File: src/rtl/writeback_commit.sv
// writeback_commit: final pipeline stage. It retires instructions and drives the GPR and CSR
// write ports. Normal instructions commit in one cycle. Traps and mret step through a small FSM
// that serialises the machine-mode CSR updates over the single CSR write port, then redirects
// and flushes fetch.
// Optional feature: define WB_INSTRET_EN to add the 64-bit retired-instruction counter `instret`.
module writeback_commit #(
    parameter int unsigned     XLEN             = 64,
    parameter logic [XLEN-1:0] MTVEC_ALIGN_MASK = 64'hFFFF_FFFF_FFFF_FFFC
) (
    input  logic            clk,
    input  logic            reset,
    input  logic            in_valid,
    output logic            in_ready,
    input  logic [XLEN-1:0] in_pc,
    input  logic            in_regwrite,
    input  logic [4:0]      in_dst,
    input  logic [XLEN-1:0] in_result,
    input  logic            in_csrwrite,
    input  logic [11:0]     in_csraddr,
    input  logic [XLEN-1:0] in_csrdata,
    input  logic            in_exception,
    input  logic [XLEN-1:0] in_cause,
    input  logic [XLEN-1:0] in_tval,
    input  logic            in_mret,
    input  logic [XLEN-1:0] mtvec,
    input  logic [XLEN-1:0] mepc,
    input  logic [XLEN-1:0] mstatus,
    output logic            wen,
    output logic [4:0]      wa,
    output logic [XLEN-1:0] wd,
    output logic            csr_wen,
    output logic [11:0]     csr_wa,
    output logic [XLEN-1:0] csr_wd,
    output logic            redirect_valid,
    output logic [XLEN-1:0] redirect_pc,
    output logic            flush,
    output logic            commit_valid,
    output logic [XLEN-1:0] commit_pc
`ifdef WB_INSTRET_EN
    ,
    output logic [63:0]     instret
`endif
);

    localparam logic [11:0] CSR_MSTATUS = 12'h300;
    localparam logic [11:0] CSR_MEPC    = 12'h341;
    localparam logic [11:0] CSR_MCAUSE  = 12'h342;
    localparam logic [11:0] CSR_MTVAL   = 12'h343;

    // Each state names the CSR write that is on the output port while the state is current.
    typedef enum logic [2:0] {
        StIdle,
        StTEpc,
        StTCause,
        StTTval,
        StTStatus,
        StMStatus
    } state_e;

    state_e          r_state, w_state_next;
    logic [XLEN-1:0] r_cap_cause, w_cap_cause_next;
    logic [XLEN-1:0] r_cap_tval, w_cap_tval_next;

    logic            r_wen, w_wen_next;
    logic [4:0]      r_wa, w_wa_next;
    logic [XLEN-1:0] r_wd, w_wd_next;
    logic            r_csr_wen, w_csr_wen_next;
    logic [11:0]     r_csr_wa, w_csr_wa_next;
    logic [XLEN-1:0] r_csr_wd, w_csr_wd_next;
    logic            r_redirect_valid, w_redirect_valid_next;
    logic [XLEN-1:0] r_redirect_pc, w_redirect_pc_next;
    logic            r_flush, w_flush_next;
    logic            r_commit_valid, w_commit_valid_next;
    logic [XLEN-1:0] r_commit_pc, w_commit_pc_next;

    // Trap entry: stash MIE into MPIE, clear MIE, record M-mode as previous privilege.
    function automatic logic [XLEN-1:0] trap_mstatus(input logic [XLEN-1:0] s);
        logic [XLEN-1:0] v;
        v        = s;
        v[7]     = s[3];
        v[3]     = 1'b0;
        v[12:11] = 2'b11;
        return v;
    endfunction

    // Trap return: restore MIE from MPIE, set MPIE, previous privilege back to U.
    function automatic logic [XLEN-1:0] mret_mstatus(input logic [XLEN-1:0] s);
        logic [XLEN-1:0] v;
        v        = s;
        v[3]     = s[7];
        v[7]     = 1'b1;
        v[12:11] = 2'b00;
        return v;
    endfunction

    assign in_ready = (r_state == StIdle);

    // Next state and next registered outputs; strobes default low, data fields hold.
    always_comb begin
        w_state_next          = r_state;
        w_cap_cause_next      = r_cap_cause;
        w_cap_tval_next       = r_cap_tval;
        w_wen_next            = 1'b0;
        w_wa_next             = r_wa;
        w_wd_next             = r_wd;
        w_csr_wen_next        = 1'b0;
        w_csr_wa_next         = r_csr_wa;
        w_csr_wd_next         = r_csr_wd;
        w_redirect_valid_next = 1'b0;
        w_redirect_pc_next    = r_redirect_pc;
        w_flush_next          = 1'b0;
        w_commit_valid_next   = 1'b0;
        w_commit_pc_next      = r_commit_pc;

        case (r_state)
            StIdle: begin
                if (in_valid) begin
                    if (in_exception) begin
                        // The mepc write goes out immediately; cause and tval wait their turn.
                        w_state_next     = StTEpc;
                        w_cap_cause_next = in_cause;
                        w_cap_tval_next  = in_tval;
                        w_csr_wen_next   = 1'b1;
                        w_csr_wa_next    = CSR_MEPC;
                        w_csr_wd_next    = in_pc;
                    end else if (in_mret) begin
                        w_state_next          = StMStatus;
                        w_csr_wen_next        = 1'b1;
                        w_csr_wa_next         = CSR_MSTATUS;
                        w_csr_wd_next         = mret_mstatus(mstatus);
                        w_redirect_valid_next = 1'b1;
                        w_redirect_pc_next    = mepc;
                        w_flush_next          = 1'b1;
                        w_commit_valid_next   = 1'b1;
                        w_commit_pc_next      = in_pc;
                    end else begin
                        w_wen_next          = in_regwrite && (in_dst != 5'd0);
                        w_wa_next           = in_dst;
                        w_wd_next           = in_result;
                        w_csr_wen_next      = in_csrwrite;
                        w_csr_wa_next       = in_csraddr;
                        w_csr_wd_next       = in_csrdata;
                        w_commit_valid_next = 1'b1;
                        w_commit_pc_next    = in_pc;
                    end
                end
            end
            StTEpc: begin
                w_state_next   = StTCause;
                w_csr_wen_next = 1'b1;
                w_csr_wa_next  = CSR_MCAUSE;
                w_csr_wd_next  = r_cap_cause;
            end
            StTCause: begin
                w_state_next   = StTTval;
                w_csr_wen_next = 1'b1;
                w_csr_wa_next  = CSR_MTVAL;
                w_csr_wd_next  = r_cap_tval;
            end
            StTTval: begin
                w_state_next          = StTStatus;
                w_csr_wen_next        = 1'b1;
                w_csr_wa_next         = CSR_MSTATUS;
                w_csr_wd_next         = trap_mstatus(mstatus);
                w_redirect_valid_next = 1'b1;
                w_redirect_pc_next    = mtvec & MTVEC_ALIGN_MASK;
                w_flush_next          = 1'b1;
            end
            StTStatus: w_state_next = StIdle;
            StMStatus: w_state_next = StIdle;
            default:   w_state_next = StIdle;
        endcase
    end

    // State, capture and output registers; reset abandons any trap sequence in flight.
    always_ff @(posedge clk or posedge reset) begin
        if (reset) begin
            r_state          <= StIdle;
            r_cap_cause      <= '0;
            r_cap_tval       <= '0;
            r_wen            <= 1'b0;
            r_wa             <= '0;
            r_wd             <= '0;
            r_csr_wen        <= 1'b0;
            r_csr_wa         <= '0;
            r_csr_wd         <= '0;
            r_redirect_valid <= 1'b0;
            r_redirect_pc    <= '0;
            r_flush          <= 1'b0;
            r_commit_valid   <= 1'b0;
            r_commit_pc      <= '0;
        end else begin
            r_state          <= w_state_next;
            r_cap_cause      <= w_cap_cause_next;
            r_cap_tval       <= w_cap_tval_next;
            r_wen            <= w_wen_next;
            r_wa             <= w_wa_next;
            r_wd             <= w_wd_next;
            r_csr_wen        <= w_csr_wen_next;
            r_csr_wa         <= w_csr_wa_next;
            r_csr_wd         <= w_csr_wd_next;
            r_redirect_valid <= w_redirect_valid_next;
            r_redirect_pc    <= w_redirect_pc_next;
            r_flush          <= w_flush_next;
            r_commit_valid   <= w_commit_valid_next;
            r_commit_pc      <= w_commit_pc_next;
        end
    end

    assign wen            = r_wen;
    assign wa             = r_wa;
    assign wd             = r_wd;
    assign csr_wen        = r_csr_wen;
    assign csr_wa         = r_csr_wa;
    assign csr_wd         = r_csr_wd;
    assign redirect_valid = r_redirect_valid;
    assign redirect_pc    = r_redirect_pc;
    assign flush          = r_flush;
    assign commit_valid   = r_commit_valid;
    assign commit_pc      = r_commit_pc;

`ifdef WB_INSTRET_EN
    logic [63:0] r_instret;

    // Count every retirement pulse (normal and mret); wraps naturally past 2^64-1.
    always_ff @(posedge clk or posedge reset) begin
        if (reset) begin
            r_instret <= '0;
        end else if (r_commit_valid) begin
            r_instret <= r_instret + 64'd1;
        end
    end

    assign instret = r_instret;
`endif

endmodule

File: config.mk
export PLATFORM = asap7
export DESIGN_NAME = writeback_commit
export DESIGN_NICKNAME = d
export VERILOG_FILES = /design/src/rtl/writeback_commit.sv
export SDC_FILE = /design/constraint.sdc
export NUM_CORES = 1
export LEC_CHECK = 0
export ABC_CLOCK_PERIOD_IN_PS = 885
export BUFFER_PORTS_ARGS = -buffer_cell BUFx2_ASAP7_75t_R
export CORE_AREA = 1 1 26.7 26.9
export CORNER = BC
export DETAILED_ROUTE_END_ITERATION = 7
export DIE_AREA = 0 0 27.7 27.9
export GPL_TIMING_DRIVEN = 0
export PLACE_DENSITY = 0.88
export SYNTH_ARGS = -nofsm -noshare
export SYNTH_HDL_FRONTEND = slang
export SYNTH_SLANG_ARGS = --single-unit
File: constraint.sdc
# times in ps, capacitances in fF
create_clock -name clk -period 885 [get_ports clk]
set_input_delay 44.25 -clock clk [delete_from_list [all_inputs] [get_ports clk]]
set_output_delay 44.25 -clock clk [all_outputs]
set_load 5 [all_outputs]
==> results of run 1 <==
==> area by class of cell <==
| class | count | share of cell area |
|---|---|---|
| plain buffers | 200 | 0.0374 |
| tie cells | 408 | 0.0385 |
| flip-flops and latches | 408 | 0.334 |
| well taps | 238 | 0.0150 |
| inverters | 446 | 0.0422 |
| multi-input cells | 1359 | 0.288 |
| repair buffers | 1390 | 0.223 |
| clock inverters | 8 | 0.00324 |
| clock buffers | 33 | 0.0185 |
==> logic make-up (layout without fill, tap and decap cells) <==
| group | count (synthesis) | in the layout | share of synthesized area |
|---|---|---|---|
| compound gates | 808 | 808 | 0.260 |
| buf+inv | 646 | 2077 | 0.113 |
| flops | 408 | 408 | 0.476 |
| other cells | 1 | 408 | 0.000135 |
| simple gates | 551 | 551 | 0.151 |
==> critical path, delay by kind of cell (launching register included) <==
kind	cells	cell delay, ps
flip-flops	1	41
buffers and inverters	5	151
AND/OR/NAND/NOR	1	24
==> sequential cells by signal (all words and copies together) (netlist names) <==
name	count
commit_pc	64
csr_wd	64
r_cap_cause	64
r_cap_tval	64
redirect_pc	64
wd	64
csr_wa	12
wa	5
r_state	3
commit_valid	1
csr_wen	1
flush	1
wen	1
==> power groups by stage <==
stage / logic [mW] / clock network, mW / registers, mW
final: 2.73 / 0.553 / 1.41
after global routing: 2.78 / 0.564 / 1.42
after CTS: 2.65 / 0.542 / 1.40
after detailed placement: 2.58 / 0 / 1.42
after global placement: 2.55 / 0 / 1.46
after floorplan: 1.98 / 0 / 1.43
==> per-stage QoR <==
step / setup TNS (ps) / cells
2_1_floorplan: 0 / 2821
3_3_place_gp: -62404 / 3867
3_5_place_dp: 0 / 3874
4_1_cts: 0 / 4473
5_1_grt: 0 / 4490
6_report: 0 / 4490
==> cells in the final DEF (no fill, tap or decap), types with 2 or more instances in the layout <==
cell / count
INVx5: 3
AOI21x1: 61
INVx4: 2
AOI22x1: 4
OA22x2: 5
BUFx8: 4
NAND2x1: 232
BUFx16f: 27
OR3x1: 112
INVx1: 444
OR2x2: 29
AO21x1: 245
AO32x1: 34
OAI21x1: 3
BUFx12: 5
AND4x1: 37
NOR2x1: 4
AO221x1: 63
BUFx2: 1550
BUFx3: 13
AND2x2: 67
DFFASRHQNx1: 408
TIEHIx1: 408
BUFx6f: 2
AND3x1: 67
OA211x2: 62
OA21x2: 330
BUFx4f: 12
BUFx12f: 10
CKINVDCx5p33: 2
==> layer usage <==
| layer | vias to the layer above | track usage | share of wire |
|---|---|---|---|
| M1 | 11200 | - | - |
| M2 | 17500 | 0.409 | 0.25 |
| M3 | 4732 | 0.428 | 0.48 |
| M4 | 815 | 0.0990 | 0.21 |
| M5 | 26 | 0.0727 | 0.064 |
| M6 | 0 | 0 | 0.00072 |
| M7 | - | 0 | 0 |
==> path summary, 6_finish.rpt <==
kind	to	slack, ps	depth (start not counted)
max reg2reg	csr_wd[12]	627	6
min in group asynchronous	wd[30]	12	3
max	in_ready	540	6
min reg2reg	csr_wd[20]	40	1
max in group asynchronous	csr_wd[30]	655	7
min	csr_wd[22]	-1	4
==> repair_timing <==
item,CTS,global route
resized for setup,0,0
hold buffers,558,17
setup buffers,0,0
endpoints found under the hold margin,296,17
==> qor.txt, run 1 <==
H-Tree Depth - 1
Multi-input gate area - 133 sq um
CTS Sinks - 408
Final Setup Violations - 0
Wire length per cell - 3.09 um
Port buffer count - 808
Cell Area, Synth - 325 sq um
Int Power - 2.72 mW
Post-placement cell area - 411 sq um
Final hold violations - 1
Wl on M2 - 3.48 mm
M4 WL post-DR - 2.85 mm
Startpoint types - register
Outcome - finished with violations
RePlAce Congestion - 0.638
Reg area - 155 sq um
NetSw - 1.98 mW
HP Class - input pin to register
Synth Register Bits - 408
Residual DRC - 0
Combinational power share - 0.581
Number of distinct library cells after synthesis - 29
Max incr delay on CP - 41 ps
Final WS setup - 540 ps
Final Power - 4.70 mW
Vias in the first global route - 30500
Worst VDD drop - 3.43 mV
Worst setup EP type - primary output
Starting Density - 0.494
CTS tree - built
Share of cells above drive strength 1 - 0.501
Predominant post-synthesis flop cell - DFFASRHQNx1
Num ports - 815
Synth warn - 1
Die ar. - 773 sq um
Iter 0 DRT Violations - 999
Chip height - 27.9 um
Final net count - 4772
Slew headroom - 0.557
PD cells - 10100 nW/um^2
Kind of critical path - register to primary output
Final Skew - 12.7 ps
Worst r2r src - r_state[1]
Critical path fanouts, max - 10
Critical path required time - 841 ps
Gr usage total - 0.205
Num rows - 95
Clock transition at the registers of the reported paths - 20 ps
Crit-path most repeated cell - BUFx2
Final Core Density - 0.704
Sw frac - 0.421
Pre-CTS setup slack - 613 ps
Filler cells - 2778
CP max-delay cell - DFFASRHQNx1
WHS - -0.968 ps
Worst path cell trace - BUFx2 > BUFx2 > BUFx2 > BUFx2 > AND3x1 > BUFx2
First-pass GRT wire length - 19.2 mm
Layout Area Growth over Synthesis - 42.4%
Lkg Pwr - 238 nW
Via Count - 34200
Grt total ovfl - 0
Clk Latency, worst-skew pair - 78 ps
Final Critical Period - 345 ps
Yosys top cell area share - 0.476
Avg Inst Size Synth - 0.135 sq um
Diode count - 0
F_max - 2900 MHz
Clock power share - 0.118
Worst Hold Launch - mstatus[22]
Most common cell in the synthesized netlist - INVx1
Count of pins over their slew limit - 0
Sequential share of power - 0.301
RSZ-0062 raised after global routing - false
Register area share after synthesis - 0.476
Syn Inst Count - 2414
Drt first pass iters - 5
TritonCTS Buffers - 23
Crit path from - r_state[2]
Post-synth ARST share - 1.00
Routed wl M3 - 6.64 mm
Crit path DAT - 301 ps
CTS max path bufs - 3
MaxCap Viol Count - 0
Post-route cell area - 463 sq um
Fin crit share - 0.390
Post-Route WL - 13.9 mm
Failing checks - negative hold slack
Synth cell count leaders - 445 x INVx1, 408 x DFFASRHQNx1, 330 x OA21x2, 245 x AO21x1, 232 x NAND2x1
Cells taking the most area after synthesis - DFFASRHQNx1 48%, OA21x2 10%, AO21x1 6.6%
Hpwl dp - 9.49 mm
Cell taking the most area after synthesis - DFFASRHQNx1
Largest net degree at the start of global routing - 63
Total core area - 658 sq um
Worst Tran Pin Value - 142 ps
Root buf cell - BUFx8
Die width - 27.7 um
Detail Route Antenna Nets - 0
Via/cell ratio - 7.63
Power figures use the tool's default switching activity.
==> inputs of run 2 (changes only) <==
ABC_CLOCK_PERIOD_IN_PS = 280   (was 885)
CORE_AREA = unset   (was 1 1 26.7 26.9)
CORE_MARGIN = 1   (was unset)
CORE_UTILIZATION = 48   (was unset)
DIE_AREA = unset   (was 0 0 27.7 27.9)
PLACE_DENSITY = 0.89   (was 0.88)
clock period = 280 ps   (was 885 ps; I/O delays follow)
==> qor.txt, run 2 (synthesized netlist as in run 1, its figures left out) <==
Final Critical Period - 279 ps
Diode count - 0
Kind of critical path - register to register
First-pass GRT wire length - 20.2 mm
Largest net degree at the start of global routing - 127
Routed wl M3 - 8.34 mm
Count of pins over their slew limit - 62
M4 WL post-DR - 3.98 mm
Residual DRC - 0
Worst VDD drop - 14.7 mV
Final hold violations - 2
Final WS setup - 0.808 ps
Root buf cell - BUFx8
Wire length per cell - 3.33 um
Post-Route WL - 18.2 mm
Final Setup Violations - 0
TritonCTS Buffers - 22
Worst reg-to-reg path cell count - 8
CTS tree - built
Hpwl dp - 9.52 mm
Filler cells - 1942
Critical path fanouts, max - 19
Worst Tran Pin Value - 394 ps
HP Class - input pin to register
Non-Filler Instances - 5446
CTS Sinks - 408
Layout Area Growth over Synthesis - 63.6%
WHS - -0.978 ps
Num ports - 815
PD cells - 32000 nW/um^2
Pre-CTS setup slack - 33.0 ps
Drt first pass iters - 5
Hold Path Depth - 6
Detail Route Antenna Nets - 0
Commonest non-fill, non-tap cell in the layout - BUFx2
Final net count - 5726
Wl on M2 - 3.84 mm
Iter 0 DRT Violations - 1546
Share of cells above drive strength 1 - 0.592
Lkg Pwr - 285 nW
Clk Latency, worst-skew pair - 77 ps
CTS max path bufs - 3
Slew headroom - -0.230
Total core area - 673 sq um
Chip height - 28.0 um
Die width - 28.0 um
RePlAce Congestion - 0.645
Crit path DAT - 336 ps
Via/cell ratio - 7.91
Port buffer count - 808
Setup TNS - 0 ps
Failing checks - negative hold slack, max-slew violations
Final Skew - 8.99 ps
MaxCap Viol Count - 0
Worst setup EP type - register
Highest routed layer - M7
Num rows - 96
Grt total ovfl - 0
H-Tree Depth - 1
Worst r2r src - r_state[0]
Die ar. - 785 sq um
Critical path required time - 337 ps
Starting Density - 0.483
F_max - 3580 MHz
Clock transition at the registers of the reported paths - 16 ps
Fin crit share - 0.997
Vias in the first global route - 32100
Gr usage total - 0.210
Startpoint types - register
Via Count - 43100
Outcome - finished with violations
Dpl cells - 3873
Post-CTS setup buffer count - 0
Worst Hold Launch - mstatus[56]
Leading cell types in the layout, fill and taps excluded - 2505 x BUFx2, 444 x INVx1, 408 x DFFASRHQNx1, 408 x TIEHIx1, 330 x OA21x2
Crit path from - r_state[0]
==> run 2: changes by cell type in the layout (fill, tap and decap cells not counted), sizes merged <==
cell and change:
CKINVDC -3, BUF +957, INV -1
==> run 2: path summary, 6_finish.rpt <==
kind | end | slack, ps
hold / removal | csr_wd[56] | -1
min in group asynchronous | redirect_pc[13] | 15
max in group asynchronous | r_cap_cause[23] | 59
hold reg to reg | csr_wd[10] | 39
setup / recovery | redirect_pc[58] | 0.8
setup reg to reg | redirect_pc[58] | 0.8
==> run 2: per-stage QoR <==
stage / instance area (sq um) / total power, mW / utilization
after floorplan: 343 / 10.7 / -
final: 532 / 17.0 / 0.790
after global routing: 532 / 17.1 / 0.790
after CTS: 477 / 15.3 / 0.708
after global placement: 409 / 12.6 / 0.607
after detailed placement: 410 / 12.6 / 0.609
==> run 2: what timing repair did <==
item | in CTS | in global routing
endpoints found under the hold margin | 516 | 403
gates cloned | 0 | 0
setup endpoints to repair | 1 | 1
hold buffers | 783 | 753
resized for setup | 1 | 1
==> run 2: final cells by class <==
cell class / instances / area [sq um] / area share
timing repair buffer: 2347 / 172 / 0.324
sequential: 408 / 155 / 0.291
multi-input combinational: 1359 / 133 / 0.251
inverter: 446 / 19.7 / 0.0370
tie: 408 / 17.8 / 0.0336
buffer: 198 / 17.2 / 0.0324
clock buffer: 35 / 9.29 / 0.0175
tap: 241 / 7.03 / 0.0132
clock inverter: 4 / 0.350 / 0.000658
==> run 2: worst max-delay path, cell delays in order (launching register included) <==
cell and delay (ps):
DFFASRHQNx1 53, BUFx2 44, AND5x2 29, OAI21x1 33
BUFx2 36, OR3x1 18, BUFx2 15, OA21x2 15
BUFx2 13
==> run 2: power by group <==
part | internal [mW] | switching, mW
logic | 5.01 | 5.65
registers | 3.90 | 0.677
clock network | 0.942 | 0.842
==> run 2: layer usage <==
layer	global-route usage	vias to the layer above
M4	0.108	1761
M5	0.0790	73
M3	0.439	7552
M2	0.410	20600
M7	0	-
M1	-	13100
M6	0	18
==> inputs of run 3 (changes only) <==
CTS_CLUSTER_SIZE = 10   (was unset)
GPL_TIMING_DRIVEN = unset   (was 0)
==> qor.txt, run 3 (synthesized netlist as in run 1, its figures left out) <==
Num rows - 96
Detail Route Antenna Nets - 0
Worst VDD drop - 13.3 mV
Setup TNS - -32.6 ps
Worst Hold Launch - in_cause[20]
Failing checks - negative setup slack
Final Skew - 9.20 ps
Lkg Pwr - 283 nW
F_max - 3500 MHz
Worst r2r src - r_state[1]
Filler cells - 1831
CTS max path bufs - 3
CTS tree - built
Wire length per cell - 3.23 um
Via Count - 42400
CTS Sinks - 408
Slew headroom - 0.163
Final hold violations - 0
Root buf cell - BUFx8
H-Tree Depth - 2
PD cells - 32700 nW/um^2
Crit path DAT - 341 ps
Clk Latency, worst-skew pair - 77 ps
Count of pins over their slew limit - 0
First-pass GRT wire length - 18.8 mm
MaxCap Viol Count - 0
Total core area - 673 sq um
Fin crit share - 1.02
Clock transition at the registers of the reported paths - 11 ps
Final net count - 5663
Critical path fanouts, max - 65
Die ar. - 785 sq um
Hpwl dp - 7.76 mm
Iter 0 DRT Violations - 1489
Diode count - 0
Final WS setup - -5.76 ps
Worst Tran Pin Value - 268 ps
Port buffer count - 810
Critical path required time - 336 ps
Commonest non-fill, non-tap cell in the layout - BUFx2
WHS - 0.800 ps
Final Critical Period - 286 ps
Share of cells above drive strength 1 - 0.588
Layout Area Growth over Synthesis - 63.4%
Kind of critical path - register to register
Starting Density - 0.483
Via/cell ratio - 7.90
Final Power - 17.4 mW
Crit path from - r_state[1]
RePlAce Congestion - 0.616
Num ports - 815
Residual DRC - 0
Leading cell types in the layout, fill and taps excluded - 2379 x BUFx2, 442 x INVx1, 408 x DFFASRHQNx1, 408 x TIEHIx1, 330 x OA21x2
Worst setup EP type - register
TritonCTS Buffers - 46
Die width - 28.0 um
Outcome - finished with violations
Startpoint types - register
Post-Route WL - 17.3 mm
Final Setup Violations - 11
Drt first pass iters - 6
Pre-CTS setup slack - 36.7 ps
Largest net degree at the start of global routing - 129
Chip height - 28.0 um
Vias in the first global route - 31100
HP Class - input pin to register
Grt total ovfl - 0
Gr usage total - 0.192
-- run 3: cell types whose count changed in the layout (fill, tap and decap cells not counted), moves of 6 or more --
cell / delta
BUFx16f: +22
BUFx4f: -13
BUFx3: +34
BUFx2: -126
BUFx12f: -10
BUFx12: -6
BUFx6f: +27
-- run 3: layer usage --
layer	GRT usage	vias to the layer above	wire length, um
M6	0.000391	30	49
M2	0.380	20300	3770
M1	-	12900	-
M7	0.00177	-	92
M4	0.0979	1610	3820
M3	0.395	7433	7980
M5	0.0732	90	1620
-- run 3: power by group --
group / total (mW) / internal, mW / switching, mW
sequential: 4.62 / 3.91 / 0.710
combinational: 10.3 / 4.83 / 5.46
clock: 2.48 / 1.48 / 0.997
-- run 3: path summary, 6_finish.rpt --
check                                  end  slack (ps)  cells past startpoint
setup / recovery           redirect_pc[31]          -6                      7
hold / removal             r_cap_cause[20]         0.8                      6
setup reg to reg           redirect_pc[31]          -6                      7
hold reg to reg                 csr_wd[13]          40                      1
max in group asynchronous   r_cap_cause[4]         157                      6
min in group asynchronous    commit_pc[43]           7                      6
-- run 3: worst max-delay path, cell delays in order (launching register included) --
cell and delay, ps:
DFFASRHQNx1 52, BUFx6f 23, NOR2x2 15, BUFx3 35, AND3x1 31, OR3x1 14
BUFx2 14, OA21x2 17
-- run 3: layout make-up --
cell class / count / area, sq um / share of cell area
Timing Repair Buffer: 2458 / 183 / 0.345
Sequential cell: 408 / 155 / 0.291
Multi-Input combinational cell: 1359 / 134 / 0.252
Inverter: 446 / 19.7 / 0.0370
Tie cell: 408 / 17.8 / 0.0336
Clock buffer: 48 / 14.5 / 0.0273
Tap cell: 241 / 7.03 / 0.0132
Clock inverter: 2 / 0.583 / 0.00110
-- run 3: timing repair --
item                       CTS  global route
setup endpoints to repair    0            21
hold buffers               761           809
setup buffers                0             3
resized for setup            0             0
hold endpoints to repair   476           403
-- run 3: stage by stage --
step,std cells,area [sq um],util
floorplan,2821,343,-
CTS,4558,472,0.701
finish,5370,531,0.789
global route,5370,531,0.789
global placement,3747,401,0.596
detailed placement,3747,401,0.596
